$ cat src/rtl/uart_rx_word_assembler.sv
// 8N1 UART receiver packing four bytes (first byte in [31:24]) into a 32-bit word.
// Optional idle flush of partial words: define RX_TIMEOUT_EN.
module uart_rx_word_assembler #(
  parameter int unsigned CLKS_PER_BIT = 868,
  parameter int unsigned TIMEOUT_BITS = 20
) (
  input  logic        clk,
  input  logic        reset,
  input  logic        rx_i,
  output logic [31:0] data_o,
  output logic        valid_o,
  output logic        frame_err_o,
  output logic        timeout_o,
  output logic        busy_o
);

  localparam int unsigned CW = $clog2(CLKS_PER_BIT);
  localparam logic [CW-1:0] BIT_LAST  = CW'(CLKS_PER_BIT - 1);
  localparam logic [CW-1:0] HALF_LAST = CW'(CLKS_PER_BIT / 2 - 1);

  localparam logic [1:0] S_IDLE  = 2'd0;
  localparam logic [1:0] S_START = 2'd1;
  localparam logic [1:0] S_DATA  = 2'd2;
  localparam logic [1:0] S_STOP  = 2'd3;

  if (CLKS_PER_BIT < 4 || TIMEOUT_BITS == 0) begin : g_bad_cfg
    $error("uart_rx_word_assembler: CLKS_PER_BIT must be >= 4 and TIMEOUT_BITS > 0");
  end

  logic          rx_meta_q, rx_s_q;
  logic [1:0]    state_q, state_d;
  logic [CW-1:0] cnt_q, cnt_d;
  logic [2:0]    idx_q, idx_d;
  logic [7:0]    shift_q, shift_d;
  logic [23:0]   word_q, word_d;
  logic [1:0]    byte_cnt_q, byte_cnt_d;
  logic [31:0]   data_q, data_d;
  logic          valid_q, valid_d;
  logic          ferr_q, ferr_d;

`ifdef RX_TIMEOUT_EN
  localparam int unsigned TW = $clog2(TIMEOUT_BITS * CLKS_PER_BIT + 1);
  localparam logic [TW-1:0] TO_LAST = TW'(TIMEOUT_BITS * CLKS_PER_BIT - 1);
  logic [TW-1:0] idle_q, idle_d;
  logic          to_q, to_d;
`endif

  always_comb begin
    state_d    = state_q;
    cnt_d      = cnt_q;
    idx_d      = idx_q;
    shift_d    = shift_q;
    word_d     = word_q;
    byte_cnt_d = byte_cnt_q;
    data_d     = data_q;
    valid_d    = 1'b0;
    ferr_d     = 1'b0;
    case (state_q)
      S_IDLE: begin
        if (!rx_s_q) begin
          state_d = S_START;
          cnt_d   = '0;
        end
      end
      S_START: begin
        if (cnt_q == HALF_LAST) begin
          cnt_d   = '0;
          idx_d   = '0;
          state_d = rx_s_q ? S_IDLE : S_DATA;
        end else begin
          cnt_d = cnt_q + 1'b1;
        end
      end
      S_DATA: begin
        if (cnt_q == BIT_LAST) begin
          cnt_d   = '0;
          shift_d = {rx_s_q, shift_q[7:1]};
          if (idx_q == 3'd7) state_d = S_STOP;
          else               idx_d   = idx_q + 1'b1;
        end else begin
          cnt_d = cnt_q + 1'b1;
        end
      end
      S_STOP: begin
        if (cnt_q == BIT_LAST) begin
          // Leave at mid-stop-bit so a back-to-back start edge is not missed
          state_d = S_IDLE;
          cnt_d   = '0;
          if (rx_s_q) begin
            word_d     = {word_q[15:0], shift_q};
            byte_cnt_d = byte_cnt_q + 1'b1;
            if (byte_cnt_q == 2'd3) begin
              data_d  = {word_q, shift_q};
              valid_d = 1'b1;
            end
          end else begin
            ferr_d     = 1'b1;
            byte_cnt_d = '0;
          end
        end else begin
          cnt_d = cnt_q + 1'b1;
        end
      end
      default: state_d = S_IDLE;
    endcase
  end

`ifdef RX_TIMEOUT_EN
  always_comb begin
    idle_d = '0;
    to_d   = 1'b0;
    if (state_q == S_IDLE && byte_cnt_q != 2'd0 && rx_s_q) begin
      if (idle_q == TO_LAST) begin
        to_d = 1'b1;
      end else begin
        idle_d = idle_q + 1'b1;
      end
    end
  end

  always_ff @(posedge clk) begin
    if (reset) begin
      idle_q <= '0;
      to_q   <= 1'b0;
    end else begin
      idle_q <= idle_d;
      to_q   <= to_d;
    end
  end

  assign timeout_o = to_q;
`else
  assign timeout_o = 1'b0;
`endif

  always_ff @(posedge clk) begin
    if (reset) begin
      rx_meta_q  <= 1'b1;
      rx_s_q     <= 1'b1;
      state_q    <= S_IDLE;
      cnt_q      <= '0;
      idx_q      <= '0;
      shift_q    <= '0;
      word_q     <= '0;
      byte_cnt_q <= '0;
      data_q     <= '0;
      valid_q    <= 1'b0;
      ferr_q     <= 1'b0;
    end else begin
      rx_meta_q  <= rx_i;
      rx_s_q     <= rx_meta_q;
      state_q    <= state_d;
      cnt_q      <= cnt_d;
      idx_q      <= idx_d;
      shift_q    <= shift_d;
      word_q     <= word_d;
`ifdef RX_TIMEOUT_EN
      byte_cnt_q <= to_d ? 2'd0 : byte_cnt_d;
`else
      byte_cnt_q <= byte_cnt_d;
`endif
      data_q     <= data_d;
      valid_q    <= valid_d;
      ferr_q     <= ferr_d;
    end
  end

  assign data_o      = data_q;
  assign valid_o     = valid_q;
  assign frame_err_o = ferr_q;
  assign busy_o      = (state_q != S_IDLE);

endmodule

$ cat config.mk
export PLATFORM = asap7
export DESIGN_NAME = uart_rx_word_assembler
export DESIGN_NICKNAME = d
export VERILOG_FILES = /design/src/rtl/uart_rx_word_assembler.sv
export SDC_FILE = /design/constraint.sdc
export NUM_CORES = 1
export LEC_CHECK = 0
export BUFFER_PORTS_ARGS = -buffer_cell BUFx4_ASAP7_75t_R
export CAP_MARGIN = 20
export CORE_MARGIN = 0.5
export CORE_UTILIZATION = 50
export CORNER = BC
export DETAILED_ROUTE_END_ITERATION = 8
export PLACE_DENSITY_LB_ADDON = 0.05
export SLEW_MARGIN = 20
export SYNTH_ARGS = -nofsm -noshare
export SYNTH_HDL_FRONTEND = slang
export SYNTH_SLANG_ARGS = --single-unit
$ cat constraint.sdc
# times in ps, capacitances in fF
create_clock -name clk -period 220 [get_ports clk]
set_clock_uncertainty 5 [all_clocks]
set_input_delay 55 -clock clk [delete_from_list [all_inputs] [get_ports clk]]
set_output_delay 55 -clock clk [all_outputs]
set_load 0.5 [all_outputs]
# [Word level (Yosys, flattened, before mapping)]
# Index checks and enable logic that the tools add are counted.
[totals] out_inout_bits=36 ff_bits=85 word_cells=60
[classes] mux=18 eq_ne=13 addsub=3 bitwise_logic=3 reduce_logical=12
[ops] op="$mux 10" count=3
[ops] op="$pmux 10 s3" count=1
[ops] op="$mux 2" count=7
[ops] op="$ne 2x2->1 const B" count=6
[ops] op="$add 10x1->10 const B" count=1
[ops] op="$eq 10x10->1 const B" count=1
[ops] op="$eq 10x9->1 const B" count=1
[ops] op="$mux 3" count=3
[ops] op="$pmux 2 s4" count=1
[ops] op="$reduce_and 4->1" count=2
[ops] op="$eq 2x2->1 const B" count=3
[ops] op="$pmux 3 s2" count=1
[ops] op="$reduce_and 5->1" count=1
[ops] op="$reduce_and 2->1" count=2
[ops] op="$reduce_bool 2->1" count=2
[ops] op="$reduce_or 4->1" count=1
[ops] op="$add 3x1->3 const B" count=1
[ops] op="$eq 3x3->1 const B" count=1
[ops] op="$not 1->1" count=3
[ops] op="$reduce_and 3->1" count=1
[ops] op="$reduce_or 3->1" count=1
[ops] op="$add 2x1->2 const B" count=1
[ops] op="$eq 2x1->1 const B" count=1
[ops] op="$logic_not 2->1" count=1
[ops] op="2 further kinds" count=3

# [Longest topological paths before layout]
# Gate-level depths: netlist of run 1.
[logic_depth] word_depth=4 ltp_mapped=9 mapped_depth_nobuf=5

# [Least setup slack after synthesis of run 1]
# No wires, ideal clock.
[synth_timing] kind="reg2reg" startpoint="reg cnt_q[0]" endpoint="reg data_q[0] (netlist: data_o[0])" stages_incl_launch_ff=8 path_buffers=2 path_slack_ps=-20.4 period_less_slack_ps=240.4 arrival_time_ps=220.2 required_time_ps=199.8 path_cell_list="DFFHQNx1 > OR2x6 > OR5x1 > OR5x1 > BUFx6f > BUFx12f > NAND2x1 > OA211x2"
[synth_via] elab_chain_len=2
[synth_lines] element="start: declaration" line="32" rtl="logic [CW-1:0] cnt_q, cnt_d;"
[synth_lines] element="start signal: assignment" line="153" rtl="cnt_q <= cnt_d;"
[synth_lines] element="$eq 10x10->1" line="85" rtl="if (cnt_q == BIT_LAST) begin"
[synth_lines] element="$reduce_and 4->1 (no line)"
[synth_lines] element="end signal: assignment" line="162" rtl="data_q <= data_d;"
[synth_lines] element="end: declaration" line="37" rtl="logic [31:0] data_q, data_d;"
# No other way between the ends.
# A chain may end at the register's enable or synchronous reset.

# [Worst setup path after layout of run 1]
[layout_timing] startpoint="reg cnt_q[0]" endpoint="reg data_q[29] (netlist: data_o[29])"
# Same word-level chain as after synthesis.

==> reports/metrics.yaml, run 1 <==
fin_ws_ps: -7.63
cts_tree: "built"
track_usage: 0.0906
hold_class: "in -> reg"
slew_violations: 0
cts_max_level: 3
cap_violations: 0
rsz0062_at_grt: "yes"
yosysSeqAreaShare: 0.436
grt_pass1_vias: 3477
hold_end: "rx_meta_q"
clockBufferDepth: 2
status: "complete, but fails checks"
violations: "negative setup slack"
hold_viol: 0
ir_worst_vdd_mv: 10.7
area_growth_pct: 14.4
hold_ws_ps: 17.4
tightest_slew_ps: 59.5
dr.pass1.iters: 4
worst-setup-path-type: "reg -> reg"
timing.rr.end: "data_o[29]"
dieArea_um2: 136
p_total_w: 0.000991
crit_fanout: 28
required_ps: 257
gp_congestion: 0.558
avgSynthCellArea_um2: 0.127
power_density_nw_per_um2: 15200
crit_path_start_kind: "flop"
cp.arrival_ps: 264
synth_warnings: 1
fmax_mhz: 4390
die_w_um: 11.7
io_pins: 39
clock-sinks: 85
dp_hpwl_um: 662
multi_input_area_um2: 25.2
regArea_um2: 24.8
yosys_register_bits: 85
via_count: 3694
wirelength_um: 951
synth-simple-area-share: 0.225
die_h_um: 11.7
fp.coreArea_um2: 111
initial_core_util: 0.510
synthCells: 446
power_leakage_nw: 45.4
synth_compound_area_frac: 0.217
drive_above_1_share: 0.382
r2r-start: "cnt_q[0]"
period_needed_ps: 228
synth_cell_types: 30
first_iter_violations: 103
r2r_cells: 6
fin_crit_sh: 1.03
wire_per_inst_um: 1.65
std_cell_rows: 39
worstSetupEndpointType: "flop"
antenna-diode-count: 0
synth_xor_xnor_area_share: 0
ant_nets: 0
final.fill_count: 641
grt-ovfl-total: 0
synth_comb_area_leader: "simple AND/OR/NAND/NOR gates"
viasPerCell: 6.39
nets: 498
cts_root_buf: "BUFx2"
min_from: "rx_i"
reg2reg_slack_ps: -8
insertion_delay_ps: 50
drc: 0
finalSetupViolCount: 27
synth_fa_ha_area_frac: 0
grt_max_degree: 51
synth_area_um2: 56.8
slew_headroom: 0.814
whs_path_depth: 2
grt_first_pass_wirelength_um: 1590
clkTransAtPathRegs_ps: 34
port_buffers: 37
cts_buffers: 9
synth_nets: 449
## state kept, by name, summed over array words and instances (netlist names), 2 cells and up
name        count
data_o         32
word_q         24
cnt_q          10
shift_q         8
idx_q           3
byte_cnt_q      2
state_q         2
## cells by family (layout without fill, tap and decap cells)
kind of cell,count (synthesis),in the layout
AO/OA/AOI/OAI,102,102
flip-flops,85,85
other,1,1
buffers and inverters,117,171
AND/OR/NAND/NOR,141,141
## routing by layer
| layer | routed length, um | GRT usage | up-vias | share of wire |
|---|---|---|---|---|
| M7 | 0 | 0 | - | 0 |
| M6 | 0 | 0 | 0 | 0 |
| M5 | 22 | 0.0303 | 2 | 0.023 |
| M4 | 52 | 0.0255 | 36 | 0.055 |
| M3 | 431 | 0.155 | 120 | 0.45 |
| M2 | 445 | 0.238 | 1967 | 0.47 |
| M1 | - | - | 1569 | - |
## how the worst max path moves through the flow
stage	startpoint	to	slack, ps
final	cnt_q[0]	data_o[29]	-8
after CTS	cnt_q[0]	data_o[31]	0.3
after global placement	cnt_q[0]	data_o[28]	4
after detailed placement	cnt_q[0]	data_o[19]	1
after global routing	cnt_q[0]	data_o[7]	-8
after floorplan	cnt_q[0]	data_o[19]	-8
## what timing repair did
item	CTS	global route
gates resized for setup	1	1
hold buffers	0	0
setup endpoints to repair	1	23
gates cloned	0	0
setup buffers	0	1
pin swaps	0	1
## report_power, final
| group | switching, W | internal (W) |
|---|---|---|
| Sequential | 0.00000140 | 0.000580 |
| Clock | 0.000224 | 0.000155 |
| Combinational | 0.0000189 | 0.0000112 |
## layout make-up
type	count	share of cell area
multi-input cells	243	0.387
clock inverters	4	0.00987
clock buffers	12	0.0204
repair buffers	70	0.109
flip-flops and latches	85	0.381
inverters	85	0.0572
tie cells	1	0.000673
well taps	78	0.0350
## stage by stage
stage,util,TNS [ps],worst slack [ps],cell area (um^2),cells
after floorplan,-,-212,-7.57,57.0,446
after global placement,0.564,0,4.04,62.9,561
after detailed placement,0.564,0,1.49,62.9,561
after CTS,0.582,0,0.262,64.9,577
after global routing,0.583,-158,-8.22,65.0,578
final,0.583,-130,-7.63,65.0,578
## placed cells by master (no fill, tap or decap), types with 9 or more instances in the layout
| cell | instances |
|---|---|
| INVx1 | 85 |
| DFFHQNx1 | 84 |
| NAND2x1 | 73 |
| OA211x2 | 72 |
| BUFx4 | 37 |
| BUFx3 | 28 |
| NOR2x1 | 23 |
| OA21x2 | 10 |
| AND2x2 | 9 |
| BUFx2 | 9 |
## Yosys cell counts
| library cell | n | share of area |
|---|---|---|
| OA31x2 | 1 | 0.0038 |
| BUFx12f | 3 | 0.014 |
| AO21x1 | 4 | 0.0062 |
| NAND2x1 | 73 | 0.11 |
| AND3x1 | 6 | 0.0092 |
| OA211x2 | 72 | 0.15 |
| NOR2x1 | 23 | 0.035 |
| AO211x2 | 4 | 0.016 |
| BUFx4f | 1 | 0.0021 |
| TIELOx1 | 1 | 0.00077 |
| OR2x2 | 3 | 0.0046 |
| AOI21x1 | 3 | 0.0062 |
| BUFx6f | 2 | 0.0051 |
| DFFHQNx1 | 85 | 0.44 |
| AND2x2 | 9 | 0.014 |
| OA22x2 | 2 | 0.0051 |
| INVx1 | 85 | 0.065 |
| OR2x6 | 1 | 0.0031 |
| AO221x1 | 2 | 0.0051 |
| BUFx2 | 21 | 0.027 |
| OR3x1 | 7 | 0.011 |
| AND5x1 | 4 | 0.0082 |
| AO32x1 | 2 | 0.0041 |
| BUFx3 | 5 | 0.0077 |
| OR4x1 | 8 | 0.014 |
| AND4x1 | 5 | 0.0090 |
| OR5x1 | 2 | 0.0041 |
| OA21x2 | 10 | 0.018 |
| AO33x2 | 1 | 0.0026 |
| OAI21x1 | 1 | 0.0021 |
## worst max-delay path, cell delays in order, from the launching register on
cell and delay, ps:
DFFHQNx2 48, OR2x6 20, OR5x1 31, OR5x2 52
BUFx12f 21, NAND2x1 12, OA211x2 20
No activity file was read; power rests on OpenSTA's default activity.
==> run 2, diff against run 1 <==
PLACE_DENSITY = 0.74   (was not set)
PLACE_DENSITY_LB_ADDON = not set   (was 0.05)
==> run 2 against run 1 <==
The run now ends clean. Worst hold slack got worse by 0.45 ps. Cell area fell by 1.3%. Die area unchanged. Via count grew 2.2%. Non-clock buffer count is 5 lower. Maximum frequency rose by 4.1%. Setup slack improved by 9.1 ps.
==> reports/metrics.yaml, run 2 (same netlist as run 1, synthesis figures left out) <==
crit_path_start_kind: "flop"
wirelength_um: 906
hold_viol: 0
dpl_cell_area_um2: 62.6
r2r_cells: 6
initial_core_util: 0.510
cts_max_level: 3
dr_wl_m3_um: 451
area_growth_pct: 12.9
post_cts_resized: 0
std_cell_rows: 39
dp_slack_ps: 5.16
fin_tns_setup_ps: 0
track_usage: 0.0864
port_buffers: 37
grt_first_pass_wirelength_um: 1540
wire_per_inst_um: 1.58
rsz0062_at_grt: "yes"
grt-ovfl-total: 0
cts_root_buf: "BUFx2"
io_pins: 39
die_w_um: 11.7
grt_max_degree: 48
ant_nets: 0
layout_common_cells: "INVx1 (85), DFFHQNx1 (84), NAND2x1 (73)"
crit_fanout: 12
dr.pass1.iters: 4
whs_path_depth: 2
clockBufferDepth: 2
fp.coreArea_um2: 111
fmax_mhz: 4580
slew_violations: 0
final.fill_count: 595
via_count: 3774
power_density_nw_per_um2: 15100
drc: 0
m2_length_um: 373
worstSetupEndpointType: "flop"
postCtsHoldBufs: 0
required_ps: 256
dieArea_um2: 136
dr_wl_m4_um: 60
status: "finished clean"
largest_reg_flops: 32
power_leakage_nw: 44.5
fin_ws_ps: 1.44
postCtsSetupBuffers: 0
final_cell_area_um2: 64.2
ir_worst_vdd_mv: 6.51
worst-setup-path-type: "reg -> reg"
cp.arrival_ps: 254
dp_hpwl_um: 633
fin_util: 0.576
viasPerCell: 6.59
fin_crit_sh: 0.993
cts_buffers: 9
final_common_cell: "INVx1"
period_needed_ps: 219
hold_class: "in -> reg"
cap_violations: 0
antenna-diode-count: 0
clkTransAtPathRegs_ps: 33
nets: 493
finalSetupViolCount: 0
first_iter_violations: 144
insertion_delay_ps: 50
tightest_slew_ps: 57.7
clock-sinks: 85
die_h_um: 11.7
gp_congestion: 0.512
slew_headroom: 0.820
grt_pass1_vias: 3534
drive_above_1_share: 0.376
cts_tree: "built"
[run 2: worst max-delay path, cell delays in order (launching register included)]
cell and delay, ps:
DFFHQNx2 48, OR2x6 20, OR5x1 31, OR5x2 45
BUFx3 25, NAND2x1 11, OA211x2 20
[run 2: through the flow]
step / power, W / hold slack, ps / cells
floorplan: 0.000629 / 25.4 / 446
global placement: 0.000634 / 27.0 / 557
detailed placement: 0.000634 / 27.4 / 557
CTS: 0.000971 / 15.7 / 573
global route: 0.000992 / 12.6 / 573
finish: 0.000968 / 16.9 / 573
[run 2: where the power goes]
group	internal, W	switching (W)
combinational	0.0000103	0.0000192
clock	0.000136	0.000221
sequential	0.000580	0.00000102
total	0.000727	0.000241
[run 2: worst paths after layout]
| kind | startpoint | endpoint | slack, ps |
|---|---|---|---|
| max | cnt_q[0] | data_o[10] | 1 |
| min | rx_i | rx_meta_q | 17 |
| max reg2reg | cnt_q[0] | data_o[10] | 1 |
| min reg2reg | rx_meta_q | rx_s_q | 28 |
[run 2: cell type report]
cell class / count / area (um^2) / share of cell area
well taps: 78 / 2.27 / 0.0354
repair buffers: 65 / 6.58 / 0.102
clock buffers: 10 / 1.09 / 0.0170
tie cells: 1 / 0.0437 / 0.000682
flip-flops and latches: 85 / 24.8 / 0.386
inverters: 85 / 3.72 / 0.0579
clock inverters: 6 / 0.525 / 0.00818
multi-input cells: 243 / 25.2 / 0.392
[run 2: metal layers]
metal / up-vias / track usage / part of all wire
M4: 28 / 0.0240 / 0.066
M5: 0 / 0.0281 / 0.023
M6: 0 / 0 / 0
M1: 1559 / - / -
M7: - / 0 / 0
M2: 2018 / 0.202 / 0.41
M3: 169 / 0.169 / 0.50
==> run 3, diff against run 2 <==
BUFFER_PORTS_ARGS = not set   (was -buffer_cell BUFx4_ASAP7_75t_R)
DONT_BUFFER_PORTS = 1   (was not set)
PLACE_DENSITY = 0.71   (was 0.74)
==> run 3 against run 2 <==
The flow now finishes with violations (negative setup slack). Core utilization down 3.3 points. Flip-flop and latch count unchanged. Via count down 5.2%. Cell area down 5.7%. Non-clock buffer count down 38. Global-route usage down 0.37 points. Maximum frequency down 4.7%. Sequential share of layout area up 2.4 points. Combinational power down 10%. Count of clock-buffer cells in the layout up 1. Critical endpoint is now data_o[6]. Largest cell class unchanged.
==> reports/metrics.yaml, run 3 (same netlist as run 1, synthesis figures left out) <==
status: "complete, but fails checks"
violations: "negative setup slack"
min_from: "reset"
fin_crit_sh: 1.04
clockBufferDepth: 2
crit_fanout: 30
io_pins: 39
whs_path_depth: 2
r2r-start: "cnt_q[0]"
port_buffers: 0
fmax_mhz: 4360
final_common_cell: "INVx1"
reg2reg_slack_ps: -9
std_cell_rows: 39
wirelength_um: 877
dpl_cell_area_um2: 58.4
track_usage: 0.0826
cts_tree: "built"
cts_max_level: 3
initial_core_util: 0.510
ant_nets: 0
cap_violations: 0
required_ps: 255
fin_ws_ps: -9.36
gp_congestion: 0.513
finalSetupViolCount: 13
power_density_nw_per_um2: 15300
slew_violations: 0
ir_worst_vdd_mv: 5.47
die_h_um: 11.7
grt_pass1_vias: 3315
grt_first_pass_wirelength_um: 1490
cts_buffers: 9
first_iter_violations: 154
nets: 455
dr.pass1.iters: 4
layout_common_cells: "INVx1 (85), DFFHQNx1 (84), OA211x2 (72)"
viasPerCell: 6.70
via_count: 3577
grt_max_degree: 39
hold_end: "idx_q[0]"
antenna-diode-count: 0
drc: 0
power_leakage_nw: 40.5
worstSetupEndpointType: "flop"
period_needed_ps: 229
cp.arrival_ps: 264
grt-ovfl-total: 0
postCtsSetupBuffers: 0
hold_viol: 0
worst-setup-path-type: "reg -> reg"
timing.rr.end: "data_o[6]"
hold_class: "in -> reg"
dieArea_um2: 136
dp_hpwl_um: 606
clock-sinks: 85
fp.coreArea_um2: 111
cts_root_buf: "BUFx2"
dp_slack_ps: 3.07
drive_above_1_share: 0.327
final_cell_area_um2: 60.5
r2r_cells: 6
slew_headroom: 0.822
rsz0062_at_grt: "yes"
crit_path_start_kind: "flop"
largest_reg_flops: 32
tightest_slew_ps: 57.1
clkTransAtPathRegs_ps: 32
insertion_delay_ps: 49
area_growth_pct: 6.41
die_w_um: 11.7
wire_per_inst_um: 1.64
[run 3: cell types whose count changed in the layout (fill, tap and decap cells not counted), moves of 2 or more]
cell and change:
BUFx2 +3, BUFx3 -5, BUFx4 -37, BUFx4f +2
INVx5 -2, NAND2x1 -2, NAND2x2 +2
[run 3: worst max-delay path by stage]
stage / from / end / slack [ps] / cells after the start
floorplan: cnt_q[0] / data_o[19] / -8 / 7
global placement: cnt_q[0] / data_o[6] / 5 / 6
detailed placement: cnt_q[0] / data_o[27] / 3 / 6
CTS: cnt_q[0] / data_o[19] / 3 / 6
global route: cnt_q[0] / data_o[27] / -3 / 6
finish: cnt_q[0] / data_o[6] / -9 / 6
[run 3: layer usage]
layer,vias to the layer above,part of all wire,GRT usage,wire length (um)
M2,1909,0.43,0.198,374
M4,32,0.059,0.0172,52
M6,0,0,0,0
M7,-,0,0,0
M1,1482,-,-,-
M5,0,0.021,0.0242,18
M3,154,0.49,0.164,432
[run 3: metrics by stage]
step	util	setup TNS, ps	hold slack, ps	total power (W)	instances
after global routing	0.543	-26.8	1.66	0.000947	534
after floorplan	-	-212	25.4	0.000629	446
after detailed placement	0.524	0	26.1	0.000629	516
final	0.543	-79.5	4.28	0.000926	534
after CTS	0.540	0	0.450	0.000931	533
after global placement	0.524	0	25.8	0.000629	516
[run 3: layout make-up]
class                      count  area [um^2]
fill                         580         51.0
multi-input combinational    243         25.3
sequential                    85         24.8
inverter                      85         3.72
timing repair buffer          27         2.81
tap                           78         2.27
clock buffer                  11         1.01
clock inverter                 4        0.569
tie                            1       0.0437
[run 3: timing repair]
action / 4_1_cts / 5_1_grt
endpoints found under the hold margin: 3 / 1
gates resized for setup: 0 / 5
hold buffers: 2 / 1
endpoints found under the setup margin: 0 / 18
[run 3: critical path, cell delays in order, from the launching register on]
cell	delay, ps
DFFHQNx2	47
OR2x6	22
OR5x1	31
OR5x2	46
BUFx12f	19
NAND2x1	14
OA211x2	21
[run 3: power breakdown]
part | switching, W | internal [W] | total (W) | leakage [nW]
clock network | 0.000208 | 0.000111 | 0.000318 | 0.980
logic | 0.0000177 | 0.00000882 | 0.0000265 | 25.5
registers | 0.00000102 | 0.000580 | 0.000581 | 14.0
total | 0.000226 | 0.000700 | 0.000926 | 40.5
